==> src/rtl/acc_predecoder_multi.sv <==
`default_nettype none
// ============================================================================
// acc_predecoder_multi : table-driven offload predecoder with per-accelerator
//                        in-flight credit tracking and response register
// Revision: 1.0
// ============================================================================
module acc_predecoder_multi #(
  parameter int NumAcc         = 4,
  parameter int NumEntries     = 8,
  parameter int MaxOutstanding = 4,
  parameter int WbW            = 2,
  parameter int NumRs          = 3,
  localparam int AccIdW        = (NumAcc > 1) ? $clog2(NumAcc) : 1,
  localparam int IdxW          = (NumEntries > 1) ? $clog2(NumEntries) : 1,
  localparam int CntW          = $clog2(MaxOutstanding + 1)
) (
  input  logic              clk_i,
  input  logic              rst_ni,
  input  logic              q_valid_i,
  output logic              q_ready_o,
  input  logic [31:0]       q_instr_data_i,
  output logic              p_valid_o,
  input  logic              p_ready_i,
  output logic              p_accept_o,
  output logic [WbW-1:0]    p_writeback_o,
  output logic [NumRs-1:0]  p_use_rs_o,
  output logic [AccIdW-1:0] p_acc_id_o,
  input  logic              cmpl_valid_i,
  input  logic [AccIdW-1:0] cmpl_acc_i,
  input  logic              cfg_we_i,
  input  logic [IdxW-1:0]   cfg_idx_i,
  input  logic [31:0]       cfg_data_i,
  input  logic [31:0]       cfg_mask_i,
  input  logic              cfg_accept_i,
  input  logic [WbW-1:0]    cfg_writeback_i,
  input  logic [NumRs-1:0]  cfg_use_rs_i,
  input  logic [AccIdW-1:0] cfg_acc_i,
  input  logic              cfg_clear_i,
  output logic [NumAcc-1:0] busy_o,
  output logic              cnt_err_o
);

  // Match table
  logic [NumEntries-1:0] valid_q, valid_d;
  logic [31:0]           data_q   [NumEntries];
  logic [31:0]           data_d   [NumEntries];
  logic [31:0]           mask_q   [NumEntries];
  logic [31:0]           mask_d   [NumEntries];
  logic                  accept_q [NumEntries];
  logic                  accept_d [NumEntries];
  logic [WbW-1:0]        wb_q     [NumEntries];
  logic [WbW-1:0]        wb_d     [NumEntries];
  logic [NumRs-1:0]      rs_q     [NumEntries];
  logic [NumRs-1:0]      rs_d     [NumEntries];
  logic [AccIdW-1:0]     acc_q    [NumEntries];
  logic [AccIdW-1:0]     acc_d    [NumEntries];

  // Credit counters
  logic [CntW-1:0]       cnt_q [NumAcc];
  logic [CntW-1:0]       cnt_d [NumAcc];
  logic                  cnt_err_q, cnt_err_d;

  // Response register
  logic                  p_valid_q, p_valid_d;
  logic                  p_accept_q, p_accept_d;
  logic [WbW-1:0]        p_wb_q, p_wb_d;
  logic [NumRs-1:0]      p_rs_q, p_rs_d;
  logic [AccIdW-1:0]     p_id_q, p_id_d;

  logic                  hit;
  logic [IdxW-1:0]       win_idx;
  logic                  win_accept;
  logic [AccIdW-1:0]     win_acc;
  logic [CntW-1:0]       win_cnt;
  logic                  stall;
  logic                  fire;

  // Descending scan so the lowest-index hit is the last assignment standing.
  always_comb begin
    hit     = 1'b0;
    win_idx = '0;
    for (int e = NumEntries - 1; e >= 0; e--) begin
      if (valid_q[e] && ((q_instr_data_i & mask_q[e]) == (data_q[e] & mask_q[e]))) begin
        hit     = 1'b1;
        win_idx = IdxW'(e);
      end
    end
  end

  assign win_accept = hit && accept_q[win_idx];
  assign win_acc    = hit ? acc_q[win_idx] : '0;

  // Out-of-range accelerator ids see a zero count and therefore never stall.
  always_comb begin
    win_cnt = '0;
    for (int a = 0; a < NumAcc; a++) begin
      if (win_acc == AccIdW'(a)) begin
        win_cnt = cnt_q[a];
      end
    end
  end

  assign stall     = win_accept && (win_cnt == CntW'(MaxOutstanding));
  assign q_ready_o = (!p_valid_q || p_ready_i) && !stall;
  assign fire      = q_valid_i && q_ready_o;

  always_comb begin
    p_valid_d  = p_valid_q;
    p_accept_d = p_accept_q;
    p_wb_d     = p_wb_q;
    p_rs_d     = p_rs_q;
    p_id_d     = p_id_q;
    if (fire) begin
      p_valid_d  = 1'b1;
      p_accept_d = win_accept;
      p_wb_d     = win_accept ? wb_q[win_idx] : '0;
      p_rs_d     = win_accept ? rs_q[win_idx] : '0;
      p_id_d     = win_acc;
    end else if (p_ready_i) begin
      p_valid_d  = 1'b0;
    end
  end

  always_comb begin
    cnt_err_d = cnt_err_q;
    for (int a = 0; a < NumAcc; a++) begin
      logic inc;
      logic dec;
      inc      = fire && win_accept && (win_acc == AccIdW'(a));
      dec      = cmpl_valid_i && (cmpl_acc_i == AccIdW'(a));
      cnt_d[a] = cnt_q[a];
      if (inc && !dec) begin
        cnt_d[a] = cnt_q[a] + CntW'(1);
      end else if (dec && !inc) begin
        if (cnt_q[a] == '0) begin
          cnt_err_d = 1'b1;
        end else begin
          cnt_d[a] = cnt_q[a] - CntW'(1);
        end
      end
    end
  end

  // Table writes land at the edge, so a same-cycle lookup sees the old entry.
  always_comb begin
    valid_d = valid_q;
    for (int e = 0; e < NumEntries; e++) begin
      data_d[e]   = data_q[e];
      mask_d[e]   = mask_q[e];
      accept_d[e] = accept_q[e];
      wb_d[e]     = wb_q[e];
      rs_d[e]     = rs_q[e];
      acc_d[e]    = acc_q[e];
    end
    if (cfg_clear_i) begin
      valid_d = '0;
    end else if (cfg_we_i && (int'(cfg_idx_i) < NumEntries)) begin
      valid_d[cfg_idx_i]  = 1'b1;
      data_d[cfg_idx_i]   = cfg_data_i;
      mask_d[cfg_idx_i]   = cfg_mask_i;
      accept_d[cfg_idx_i] = cfg_accept_i;
      wb_d[cfg_idx_i]     = cfg_writeback_i;
      rs_d[cfg_idx_i]     = cfg_use_rs_i;
      acc_d[cfg_idx_i]    = cfg_acc_i;
    end
  end

  always_ff @(posedge clk_i or negedge rst_ni) begin
    if (!rst_ni) begin
      valid_q    <= '0;
      cnt_err_q  <= 1'b0;
      p_valid_q  <= 1'b0;
      p_accept_q <= 1'b0;
      p_wb_q     <= '0;
      p_rs_q     <= '0;
      p_id_q     <= '0;
      for (int e = 0; e < NumEntries; e++) begin
        data_q[e]   <= '0;
        mask_q[e]   <= '0;
        accept_q[e] <= 1'b0;
        wb_q[e]     <= '0;
        rs_q[e]     <= '0;
        acc_q[e]    <= '0;
      end
      for (int a = 0; a < NumAcc; a++) begin
        cnt_q[a] <= '0;
      end
    end else begin
      valid_q    <= valid_d;
      cnt_err_q  <= cnt_err_d;
      p_valid_q  <= p_valid_d;
      p_accept_q <= p_accept_d;
      p_wb_q     <= p_wb_d;
      p_rs_q     <= p_rs_d;
      p_id_q     <= p_id_d;
      for (int e = 0; e < NumEntries; e++) begin
        data_q[e]   <= data_d[e];
        mask_q[e]   <= mask_d[e];
        accept_q[e] <= accept_d[e];
        wb_q[e]     <= wb_d[e];
        rs_q[e]     <= rs_d[e];
        acc_q[e]    <= acc_d[e];
      end
      for (int a = 0; a < NumAcc; a++) begin
        cnt_q[a] <= cnt_d[a];
      end
    end
  end

  generate
    for (genvar a = 0; a < NumAcc; a++) begin : g_busy
      assign busy_o[a] = (cnt_q[a] != '0);
    end
  endgenerate

  assign p_valid_o     = p_valid_q;
  assign p_accept_o    = p_accept_q;
  assign p_writeback_o = p_wb_q;
  assign p_use_rs_o    = p_rs_q;
  assign p_acc_id_o    = p_id_q;
  assign cnt_err_o     = cnt_err_q;

endmodule

`default_nettype wire

==> config.mk <==
export PLATFORM = ihp-sg13g2
export DESIGN_NAME = acc_predecoder_multi
export DESIGN_NICKNAME = d
export VERILOG_FILES = /design/src/rtl/acc_predecoder_multi.sv
export SDC_FILE = /design/constraint.sdc
export NUM_CORES = 1
export LEC_CHECK = 0
export BUFFER_PORTS_ARGS = -buffer_cell sg13g2_buf_2
export CAP_MARGIN = 20
export CORE_MARGIN = 24
export CORE_UTILIZATION = 30
export DETAILED_ROUTE_END_ITERATION = 10
export PLACE_DENSITY_LB_ADDON = 0.25
export SLEW_MARGIN = 20
export SYNTH_ARGS = -nofsm -noshare
export SYNTH_HDL_FRONTEND = slang
export SYNTH_SLANG_ARGS = --single-unit
==> constraint.sdc <==
create_clock -name clk_i -period 2.6 [get_ports clk_i]
set_input_delay 0.13 -clock clk_i [delete_from_list [all_inputs] [get_ports clk_i]]
set_output_delay 0.13 -clock clk_i [all_outputs]
set_load 0.01 [all_outputs]
* After elaboration in Yosys (flattened, before gate mapping)
Index checks and enable logic that the tools add are counted.
** Operators by class
- Add/subtract/negate cells :: 8
- Order comparisons :: 5
- Eq/ne operators :: 19
- Mux-type cells :: 79
- Bitwise operators :: 20
- Reduce and logical (&&, ||, !) cells :: 63
** Operators with widths (count)
- $and 32x32->32 :: 16
- $bwmux 256 :: 2
- $eq 32x32->1 :: 8
- $demux 32 s3 :: 1
- $mux 3 :: 28
- $bwmux 16 :: 2
- $mux 32 :: 1
- $logic_and 1x1->1 :: 31
- $mux 1 :: 26
- $bwmux 24 :: 1
- $mux 8 :: 2
- $mux 2 :: 7
- $add 3x1->3 const B :: 4
- $bmux 2 s3 :: 2
- $logic_not 3->1 :: 4
- $reduce_bool 2->1 :: 6
- $reduce_bool 3->1 :: 4
- $sub 3x1->3 const B :: 4
- $logic_not 1->1 :: 10
- $reduce_and 2->1 :: 5
- $bmux 3 s3 :: 1
- $demux 3 s3 :: 1
- $bwmux 8 :: 1
- $eq 2x2->1 const B :: 4
- 15 further kinds :: 23
** Word-level totals
- Flip-flop bits (word level) :: 606
- Input port bits :: 116
- Output and inout bits :: 15
- Logic and storage cells :: 253

* Logic depth before layout (Yosys ltp)
Gate-level depths: netlist of run 1.
- Depth after elaboration :: 41
- Gate-level depth with buffers :: 19
- Depth with buffers taken out :: 13

* Worst setup path after synthesis of run 1
Ideal clock, no wire load.
- Path kind :: input port to flip-flop
- Start :: input q_instr_data_i[23]
- End :: register cnt_q[10] (netlist bit)
- Library setup time :: 122 ps
- Data arrival time :: 2152 ps
- Required time :: 2478 ps
- Setup slack :: 326 ps
- Stages :: 17
- Path buffers :: 4
- Cells stage by stage :: buf_8 -> xor2_1 -> a22oi_1 -> nand4_1 -> nor4_2 -> and2_1 -> o21ai_1 -> a22oi_1 -> buf_4 -> mux2_1 -> a221oi_1 -> nand2b_2 -> buf_8 -> or2_2 -> buf_8 -> mux2_1 -> mux2_1
** Between the ends
- Longest elaborated chain between the ends :: 32
- Elaborated cells between the ends (all ways) :: 71
- Those cells by class :: eq/ne: 13; mux: 28; bitwise: 9; reduce/logical: 21
** RTL lines
- start, declared :: RTL line 21 : input logic [31:0] q_instr_data_i,
- $and 32x32->32 :: RTL line 83 : if (valid_q[e] && ((q_instr_data_i & mask_q[e]) == (data_q[e] & mask_q[e]))) begin
- $eq 32x32->1 :: RTL line 83
- $logic_and 1x1->1 :: RTL line 83
- $mux 3 (8 in series) :: RTL line 83
- $not 3->4 (not written as such) :: RTL line 90, 91
- $bmux 2 s3 :: RTL line 91 : assign win_acc = hit ? acc_q[win_idx] : '0;
- $mux 2 (not written as such) (2 in series) :: RTL line 91
- $mux 2 :: RTL line 91
- [8 not listed]
- $logic_and 1x1->1 :: RTL line 104 : assign q_ready_o = (!p_valid_q || p_ready_i) && !stall;
- $logic_and 1x1->1 :: RTL line 105 : assign fire = q_valid_i && q_ready_o;
- $logic_and 1x1->1 :: RTL line 129 : inc = fire && win_accept && (win_acc == AccIdW'(a));
- $logic_and 1x1->1 * :: RTL line 129
- $logic_not 1->1 :: RTL line 134 : end else if (dec && !inc) begin
- $logic_and 1x1->1 :: RTL line 134
- $reduce_bool 2->1 (no source line)
- $reduce_and 2->1 (no source line)
- end signal, assigned by index :: RTL line 205 : cnt_q[a] <= cnt_d[a];
- end, declared :: RTL line 59 : logic [CntW-1:0] cnt_q [NumAcc];
Every way passes the cells marked *; elsewhere a longest branch is shown, timed or not. The select of a mux whose other input is x is not followed.
A chain may end at the register's enable or synchronous reset.

* Final worst setup path of run 1
- Start :: register data_q[45] (netlist bit)
- End :: output q_ready_o
** Between the ends
- Longest elaborated chain between the ends :: 24
- Elaborated cells between the ends (all ways) :: 38
- Those cells by class :: eq/ne: 5; mux: 25; bitwise: 2; reduce/logical: 6
** RTL lines
- start, declared :: RTL line 45 : logic [31:0] data_q [NumEntries];
- start signal, assigned by index :: RTL line 197 : data_q[e] <= data_d[e];
- $and 32x32->32 * :: RTL line 83
- $eq 32x32->1 * :: RTL line 83
- $logic_and 1x1->1 * :: RTL line 83
- $mux 3 (7 in series) :: RTL line 83
- $not 3->4 (not written as such) :: RTL line 90, 91
- $bmux 2 s3 :: RTL line 91
- $mux 2 (not written as such) (2 in series) :: RTL line 91
- $mux 2 :: RTL line 91
- $logic_not 2->1 :: RTL line 97 : if (win_acc == AccIdW'(a)) begin
- $mux 3 (4 in series) :: RTL line 97
- $eq 3x3->1 :: RTL line 103 : assign stall = win_accept && (win_cnt == CntW'(MaxOutstanding));
- $logic_and 1x1->1 * :: RTL line 103
- $logic_not 1->1 * :: RTL line 104
- $logic_and 1x1->1 * :: RTL line 104
- end, declared :: RTL line 20 : output logic q_ready_o,
Marks and branches as above.

==> metrics, run 1 <==
status=finished with violations; failing checks=fanout limit, setup timing; Port Buffers=130; Pwr Density=464 nW/um^2; crit path time final=3110 ps; Final Setup Violations=23; GP Congestion=0.586; Critical Path Sink Type=output pin; area growth from synthesis to layout=21.9%; Metal2 WL=81.6 mm; Detail Route Metal4 WL=8.90 mm; Tap Count=0; Synth Flop Type=dfrbpq_1; delay-heaviest family, CP=simple AND/OR/NAND/NOR gates; largest cells by area after synthesis=dfrbpq_1 (55%), mux2_1 (20%), xor2_1 (6.9%), a22oi_1 (4.7%), buf_1 (2.2%); WL final=169 mm; mean post-synth cell area=22.8 um^2; Int Power=23.7 mW; commonest non-fill, non-tap cells in the layout=dfrbpq_1 (603), mux2_1 (599), buf_1 (486), xor2_1 (257), buf_2 (255); Total GRT Usage=9.61%; crit path max-delay cell type=nor4_2; DIE AREA=224000 um^2; largest family of logic cells by synthesized area=multiplexers; Seq/Total Area, Yosys=54.7%; antenna-violating nets left=0; CP Launch Type=flip-flop; Root Driver=buf_16; vias per cell=7.14; Core Box Area=178000 um^2; Slew Viols, Final=0; part of the cycle the worst path needs=120%; Layout Nets=3337; WL/cell=52.5 um; Hold Crit Class=in2reg; sequential share of power=53.4%; dpl cell area=60900 um^2; largest net degree at the start of global routing=17; I/O Pins=131; clk slew on worst S/H paths=20 ps; Fin. Hold Viols=0; worst setup margin=-515 ps; CP cell instances=xor2_1, a22oi_1, nand4_1, nor4_2, buf_2, buf_1, a22oi_1, buf_4, nor2b_2, buf_1, buf_8, o21ai_1, a221oi_1, a21oi_2, nand2_2, mux2_1, nor2b_2, a21oi_2, buf_2; # rows=111; clock latency on the worst-skew pair=350 ps; clk_skew=11.5 ps; Comb power frac=19.4%; Num Clock Sinks=606; Synth Instances=2385; max_cap viols=0; fin area=66100 um^2; cts bufs inserted=93; Sum Neg Setup Slack=-7730 ps; maximum vdd drop=6.79 mV; post-synthesis simple-gate area fraction=6.28%; Yosys warnings=1; share of layout cells above drive strength 1=18.4%; max-fanout violation count=1; leading cell type in the layout, fill and taps excluded=dfrbpq_1; fmax=321 MHz; WP data required=2470 ps; first-pass GRT wire length=229 mm; xor and xnor area share after synthesis=6.90%; Slew headroom=64.0%; Die X=473 um; number of diodes=0; Least-Margin Pin Slew=904 ps; Vias=23000; P_sw=7.01 mW; Setup WS pre-CTS=-415 ps; RSZ-0062 raised after global routing=true; CP bufs+invs=6; initial antenna violation count=0; CTS Buffer Depth=3; biggest area consumer among synthesized cells=dfrbpq_1; crit-path max FO=3; initial core utilization=30.4%; Vert. Die Dim=473 um; compound-cell area share of the yosys netlist=6.67%; drt drc=0; crit-path max cell delay=260 ps; Metal3 WL post-DR=77.4 mm; total power=30.7 mW; mux cell area share after synthesis=20.9%; Synth top area share=54.7%; GRT overflow=0; CP arrival=2980 ps; Syn Nets=2501; Crit Path Class=reg2out; count of different cell masters after synthesis=41; Leakage=7520 nW; CTS tree=done; Yosys reg bits=606; vias in the first global route=24100; drt initial violations=1717; switch share=22.8%; first-pass iteration count of the detailed router=5; Mapped Area=54300 um^2; Clock Power Share=27.2%; H-tree level count=4; post-DP HPWL=138 mm
## routing by layer
layer | GRT usage, % | vias to the layer above | share of wire, %
Metal3 | 16.0 | 920 | 46
Metal4 | 0.518 | 59 | 5.3
Metal5 | 0.165 | - | 0.79
Metal2 | 22.3 | 11200 | 48
Metal1 | - | 10800 | -
## area by class of cell
| type | instances | area (um^2) |
|---|---|---|
| clock buffers | 97 | 4400 |
| clock inverters | 1 | 7.26 |
| fillers | 10800 | 112000 |
| inverters | 16 | 87.1 |
| multi-input cells | 1545 | 22200 |
| flip-flops and latches | 606 | 29700 |
| repair buffers | 959 | 9760 |
## power groups by stage
stage	registers, mW	logic [mW]	clock network [mW]
2_1_floorplan	16.0	2.64	0
3_3_place_gp	16.4	5.80	0
3_5_place_dp	16.4	5.82	0
4_1_cts	16.3	5.91	8.37
5_1_grt	16.5	6.32	8.70
6_report	16.4	5.95	8.36
## stage by stage
step                      util, %  hold slack [ps]  cells
after CTS                    37.0             1.67   3219
after global routing         37.1             12.3   3224
after floorplan                 -              227   2385
after global placement       34.1              281   3072
after detailed placement     34.1              286   3072
final                        37.1             58.8   3224
## cell usage after synthesis, types with 5 or more instances
cell type	number
a221oi_1	22
and2_1	28
o21ai_1	33
nand2_2	7
nor3_1	19
xor2_1	257
buf_16	6
nor3_2	12
buf_8	29
a21oi_1	21
a21o_1	14
buf_4	9
nor4_2	11
nor2b_1	13
nand3_1	13
nand4_1	69
buf_2	8
buf_1	166
a22oi_1	237
nand2b_1	30
dfrbpq_1	606
mux4_1	12
nor2_1	27
or3_1	5
and3_1	8
inv_1	16
nand2_1	79
mux2_1	599
## flip-flops by register name, summed over array words and instances (netlist names), 8 cells and up
| register | cells |
|---|---|
| wb_q | 16 |
| valid_q | 8 |
| acc_q | 16 |
| accept_q | 8 |
| data_q | 256 |
| cnt_q | 12 |
| mask_q | 256 |
| rs_q | 24 |
## worst paths after layout
kind	start	endpoint	slack [ps]	depth (start not counted)
max in group asynchronous	rst_ni	data_q[176]	1460	5
setup / recovery	data_q[45]	q_ready_o	-510	19
min in group asynchronous	rst_ni	data_q[251]	210	1
hold / removal	cfg_data_i[30]	data_q[222]	60	2
hold reg to reg	p_use_rs_o[1]	p_use_rs_o[1]	290	2
setup reg to reg	data_q[45]	cnt_q[7]	-440	20
## cell families after synthesis
logic type	Yosys count
compound gates	331
xor+xnor	258
buf+inv	234
flops	606
mux	612
simple gates	344
## what timing repair did
| action | CTS | global route |
|---|---|---|
| setup buffers | 16 | 5 |
| endpoints found under the setup margin | 23 | 23 |
| pin swaps | 28 | 10 |
| gates resized for setup | 16 | 3 |
| endpoints found under the hold margin | 184 | 0 |
| hold buffers | 34 | 0 |
(Power assumes the default switching activity.)
==> inputs of run 2 (changes only) <==
--- a/config.mk
+++ b/config.mk
@@ -9,6 +9,7 @@
 export CAP_MARGIN = 20
 export CORE_MARGIN = 24
 export CORE_UTILIZATION = 30
+export CTS_BUF_LIST = sg13g2_buf_4
 export DETAILED_ROUTE_END_ITERATION = 10
 export PLACE_DENSITY_LB_ADDON = 0.25
 export SLEW_MARGIN = 20
==> metrics, run 2 (synthesis gave the netlist of run 1 again) <==
status=finished with violations; failing checks=fanout limit, setup timing; clk slew on worst S/H paths=50 ps; antenna-violating nets left=0; r2r worst-path depth=25; crit path time final=3320 ps; commonest non-fill, non-tap cells in the layout=dfrbpq_1 (603), mux2_1 (599), buf_1 (488), buf_2 (262), xor2_1 (257); Hold Crit Class=in2reg; CP arrival=3190 ps; Hold Startpoint=q_valid_i; largest net degree at the start of global routing=17; post-DP HPWL=138 mm; part of the cycle the worst path needs=128%; WL final=170 mm; Sum Neg Setup Slack=-9140 ps; drt initial violations=1788; WL/cell=50.4 um; CP Launch Type=flip-flop; vias in the first global route=24600; first-pass GRT wire length=231 mm; max_cap viols=0; Vert. Die Dim=473 um; H-tree level count=4; drt drc=0; Final Setup Violations=23; Hold Path Stages=4; initial antenna violation count=1; worst setup margin=-719 ps; Core Box Area=178000 um^2; first-pass iteration count of the detailed router=5; vias per cell=6.94; clk_skew=32.5 ps; GP Congestion=0.586; worst setup path start=data_q[33]; Port Buffers=130; DIE AREA=224000 um^2; CTS Buffer Depth=3; Least-Margin Pin Slew=891 ps; share of layout cells above drive strength 1=19.2%; max-fanout violation count=1; Leakage=7510 nW; Top Registers=data_q x256, mask_q x256, rs_q x24; GRT overflow=0; maximum vdd drop=8.51 mV; Placed Cells incl. Taps=3072; Non-Filler Instances=3373; Root Driver=buf_4; I/O Pins=131; fmax=301 MHz; WP data required=2470 ps; RSZ-0062 raised after global routing=true; number of diodes=0; initial core utilization=30.4%; Die X=473 um; crit-path max FO=2; Vias=23400; flop-to-flop setup slack=-700 ps; Slew headroom=64.5%; Layout Nets=3433; Num Clock Sinks=606; Total GRT Usage=9.63%; Slew Viols, Final=0; cts bufs inserted=129; Critical Path Sink Type=output pin; r2r startpoint=data_q[145]; Fin. Hold Viols=0; Tap Count=0; leading cell type in the layout, fill and taps excluded=dfrbpq_1; CTS tree=done; Crit Path Class=reg2out; clock latency on the worst-skew pair=580 ps; area growth from synthesis to layout=19.5%; # rows=111; Pwr Density=411 nW/um^2
## run 2: cell types whose count changed in the layout (fill, tap and decap cells not counted), moves of 2 or more
cell and delta:
buf_4 +130, buf_16 -97, dlygate4sd3_1 +52, inv_1 +45, inv_2 +10, buf_2 +7
a21oi_1 -3, a21oi_2 +3, buf_1 +2, buf_8 -2, inv_4 +2, nand2_1 -2
nand2_2 +2
## run 2: layer usage
metal	share of wire (%)	wire length (um)	up-vias	track usage, %
Metal1	-	-	11100	-
Metal2	47	80300	11400	22.1
Metal3	46	77700	938	16.1
Metal4	6.1	10400	57	0.733
Metal5	0.82	1390	-	0.181
## run 2: cell type report
class / instances / area (um^2)
Clock inverter: 58 / 347
Multi-Input combinational cell: 1545 / 22200
Fill cell: 11100 / 114000
Inverter: 16 / 87.1
Clock buffer: 129 / 1870
Sequential cell: 606 / 29700
Timing Repair Buffer: 1019 / 10700
## run 2: stage by stage
stage                     instance area (um^2)  power, mW  setup WS (ps)  util [%]  hold slack [ps]
after floorplan                          54300       18.6            326         -              227
after global placement                   60900       22.2           -371      34.1              281
after detailed placement                 60900       22.2           -415      34.1              286
after CTS                                64700       26.5           -767      36.3             81.9
after global routing                     64800       27.5          -1020      36.3             46.9
final                                    64800       26.7           -719      36.3              169
## run 2: path summary, 6_finish.rpt
check,endpoint
setup / recovery,q_ready_o
hold / removal,p_valid_o
setup reg to reg,cnt_q[7]
hold reg to reg,p_use_rs_o[2]
max in group asynchronous,data_q[14]
min in group asynchronous,data_q[251]
## run 2: report_power, final
group	internal [mW]	switching (mW)
logic	3.03	2.99
registers	15.2	1.11
clock network	1.90	2.42
## run 2: repair_timing
item,CTS,global route
endpoints found under the hold margin,597,0
pin swaps,34,16
gates resized for setup,20,10
setup buffers,19,12
hold buffers,86,0
setup endpoints to repair,23,23
## run 2: critical path, stage by stage (launching register included)
cell	delay (ps)
dfrbpq_2	190
xor2_1	120
buf_8	110
a22oi_1	190
nand4_1	250
nor4_2	240
buf_2	140
buf_1	70
a22oi_1	70
buf_4	130
nor2b_2	70
mux2_1	190
buf_1	90
a221oi_1	160
a21o_1	130
o21ai_1	90
mux2_1	140
nor2b_2	100
a21oi_2	60
buf_2	90
==> inputs of run 3 (changes only) <==
--- a/config.mk
+++ b/config.mk
@@ -8,7 +8,7 @@
 export BUFFER_PORTS_ARGS = -buffer_cell sg13g2_buf_2
 export CAP_MARGIN = 20
 export CORE_MARGIN = 24
-export CORE_UTILIZATION = 30
+export CORE_UTILIZATION = 55
 export CTS_BUF_LIST = sg13g2_buf_4
 export DETAILED_ROUTE_END_ITERATION = 10
 export PLACE_DENSITY_LB_ADDON = 0.25
==> metrics, run 3 (synthesis gave the netlist of run 1 again) <==
I/O Pins=131; leading cell type in the layout, fill and taps excluded=dfrbpq_1; Layout Nets=3364; initial core utilization=55.8%; clk slew on worst S/H paths=50 ps; Clock Power Share=16.4%; antenna-violating nets left=0; Critical Path Sink Type=output pin; commonest non-fill, non-tap cells in the layout=dfrbpq_1 (602), mux2_1 (599), buf_1 (522), xor2_1 (257), buf_2 (241); max_cap viols=0; cts bufs inserted=123; maximum vdd drop=5.29 mV; CP Launch Type=flip-flop; P_sw=6.31 mW; Comb power frac=21.1%; Tap Count=0; Num Clock Sinks=606; clk_skew=32.2 ps; GP Congestion=0.669; CTS Buffer Depth=3; WP data required=2470 ps; fin area=63500 um^2; Total GRT Usage=14.6%; clock latency on the worst-skew pair=570 ps; sequential share of power=62.5%; drt drc=0; CTS tree=done; drt initial violations=1947; Core Box Area=97300 um^2; switch share=24.1%; Hold Crit Class=in2reg; DIE AREA=131000 um^2; first-pass GRT wire length=211 mm; Slew headroom=76.1%; Vias=23800; vias in the first global route=24300; post-DP HPWL=121 mm; Root Driver=buf_4; crit-path max FO=5; vias per cell=7.17; RSZ-0062 raised after global routing=true; max-fanout violation count=1; share of layout cells above drive strength 1=16.8%; dpl cell area=59500 um^2; initial antenna violation count=1; Die X=362 um; Least-Margin Pin Slew=600 ps; number of diodes=0; status=finished with violations; worst setup margin=-620 ps; # rows=82; Top Registers=data_q x256, mask_q x256, rs_q x24; failing checks=fanout limit, setup timing; Leakage=2550 nW; Vert. Die Dim=362 um; H-tree level count=4; Crit Path Class=reg2out; largest net degree at the start of global routing=17; WL/cell=45.5 um; fmax=311 MHz; Fin. Hold Viols=0; Port Buffers=130; CP arrival=3090 ps; part of the cycle the worst path needs=124%; Int Power=19.8 mW; WL final=151 mm; area growth from synthesis to layout=17.1%; GRT overflow=0; Pwr Density=411 nW/um^2; crit path time final=3220 ps; Slew Viols, Final=0; first-pass iteration count of the detailed router=5; Final Setup Violations=23; worst hold margin=170 ps
==> run 3: power by group through the flow <==
stage | Clock (mW) | Sequential [mW] | Combinational, mW
final | 4.28 | 16.3 | 5.51
after global routing | 4.57 | 16.4 | 5.77
after global placement | 0 | 16.3 | 5.14
after detailed placement | 0 | 16.4 | 5.22
after CTS | 4.19 | 16.3 | 5.34
after floorplan | 0 | 16.0 | 2.64
==> run 3: timing repair <==
action	CTS	global route
endpoints found under the hold margin	596	3
endpoints found under the setup margin	23	23
setup buffers	30	23
pin swaps	36	29
gates resized for setup	8	18
hold buffers	85	1
==> run 3: worst paths after layout <==
kind                                   from            end  slack (ps)  cells after the start
worst min register to register   p_accept_o     p_accept_o         300                      2
max in group asynchronous            rst_ni     data_q[94]        1310                      6
worst max-delay path            data_q[223]      q_ready_o        -620                     20
worst max register to register  data_q[223]  p_acc_id_o[1]        -350                     19
min in group asynchronous            rst_ni    data_q[234]         370                      3
worst min-delay path              q_valid_i      p_valid_o         170                      4
==> run 3: final cells by class <==
class                           instances  area [um^2]
Clock buffer                          129         1870
Clock inverter                         61          376
Fill cell                            4510        33800
Inverter                               16         87.1
Multi-Input combinational cell       1545        22200
Sequential cell                       606        29700
Timing Repair Buffer                  956         9310
==> run 3: per-stage QoR <==
step / cells / total power, mW / setup WS (ps) / setup TNS (ps) / util, %
after floorplan: 2385 / 18.6 / 326 / 0 / -
after global placement: 2997 / 21.5 / -463 / -9000 / 61.1
after detailed placement: 2997 / 21.6 / -532 / -9740 / 61.1
after CTS: 3300 / 25.8 / -513 / -4820 / 65.1
after global routing: 3313 / 26.8 / -873 / -10500 / 65.3
final: 3313 / 26.1 / -620 / -6420 / 65.3
==> run 3: layer usage <==
| layer | global-route usage (%) | up-vias | routed length (um) |
|---|---|---|---|
| Metal5 | 0.393 | - | 2210 |
| Metal3 | 25.5 | 1218 | 71800 |
| Metal4 | 2.09 | 150 | 12500 |
| Metal2 | 31.1 | 11500 | 64200 |
| Metal1 | - | 10900 | - |
==> run 3: critical path, cell delays in order (launching register included) <==
cell,delay (ps)
dfrbpq_2,190
xor2_1,100
buf_4,110
a22oi_1,90
buf_2,150
nand4_1,320
nor4_2,220
buf_2,140
nand2_2,60
buf_1,90
nand2_2,60
buf_1,90
nor3_2,50
and2_1,90
buf_2,80
a21o_1,130
o21ai_1,140
mux2_1,150
nor2b_2,130
a21oi_2,40
buf_2,90
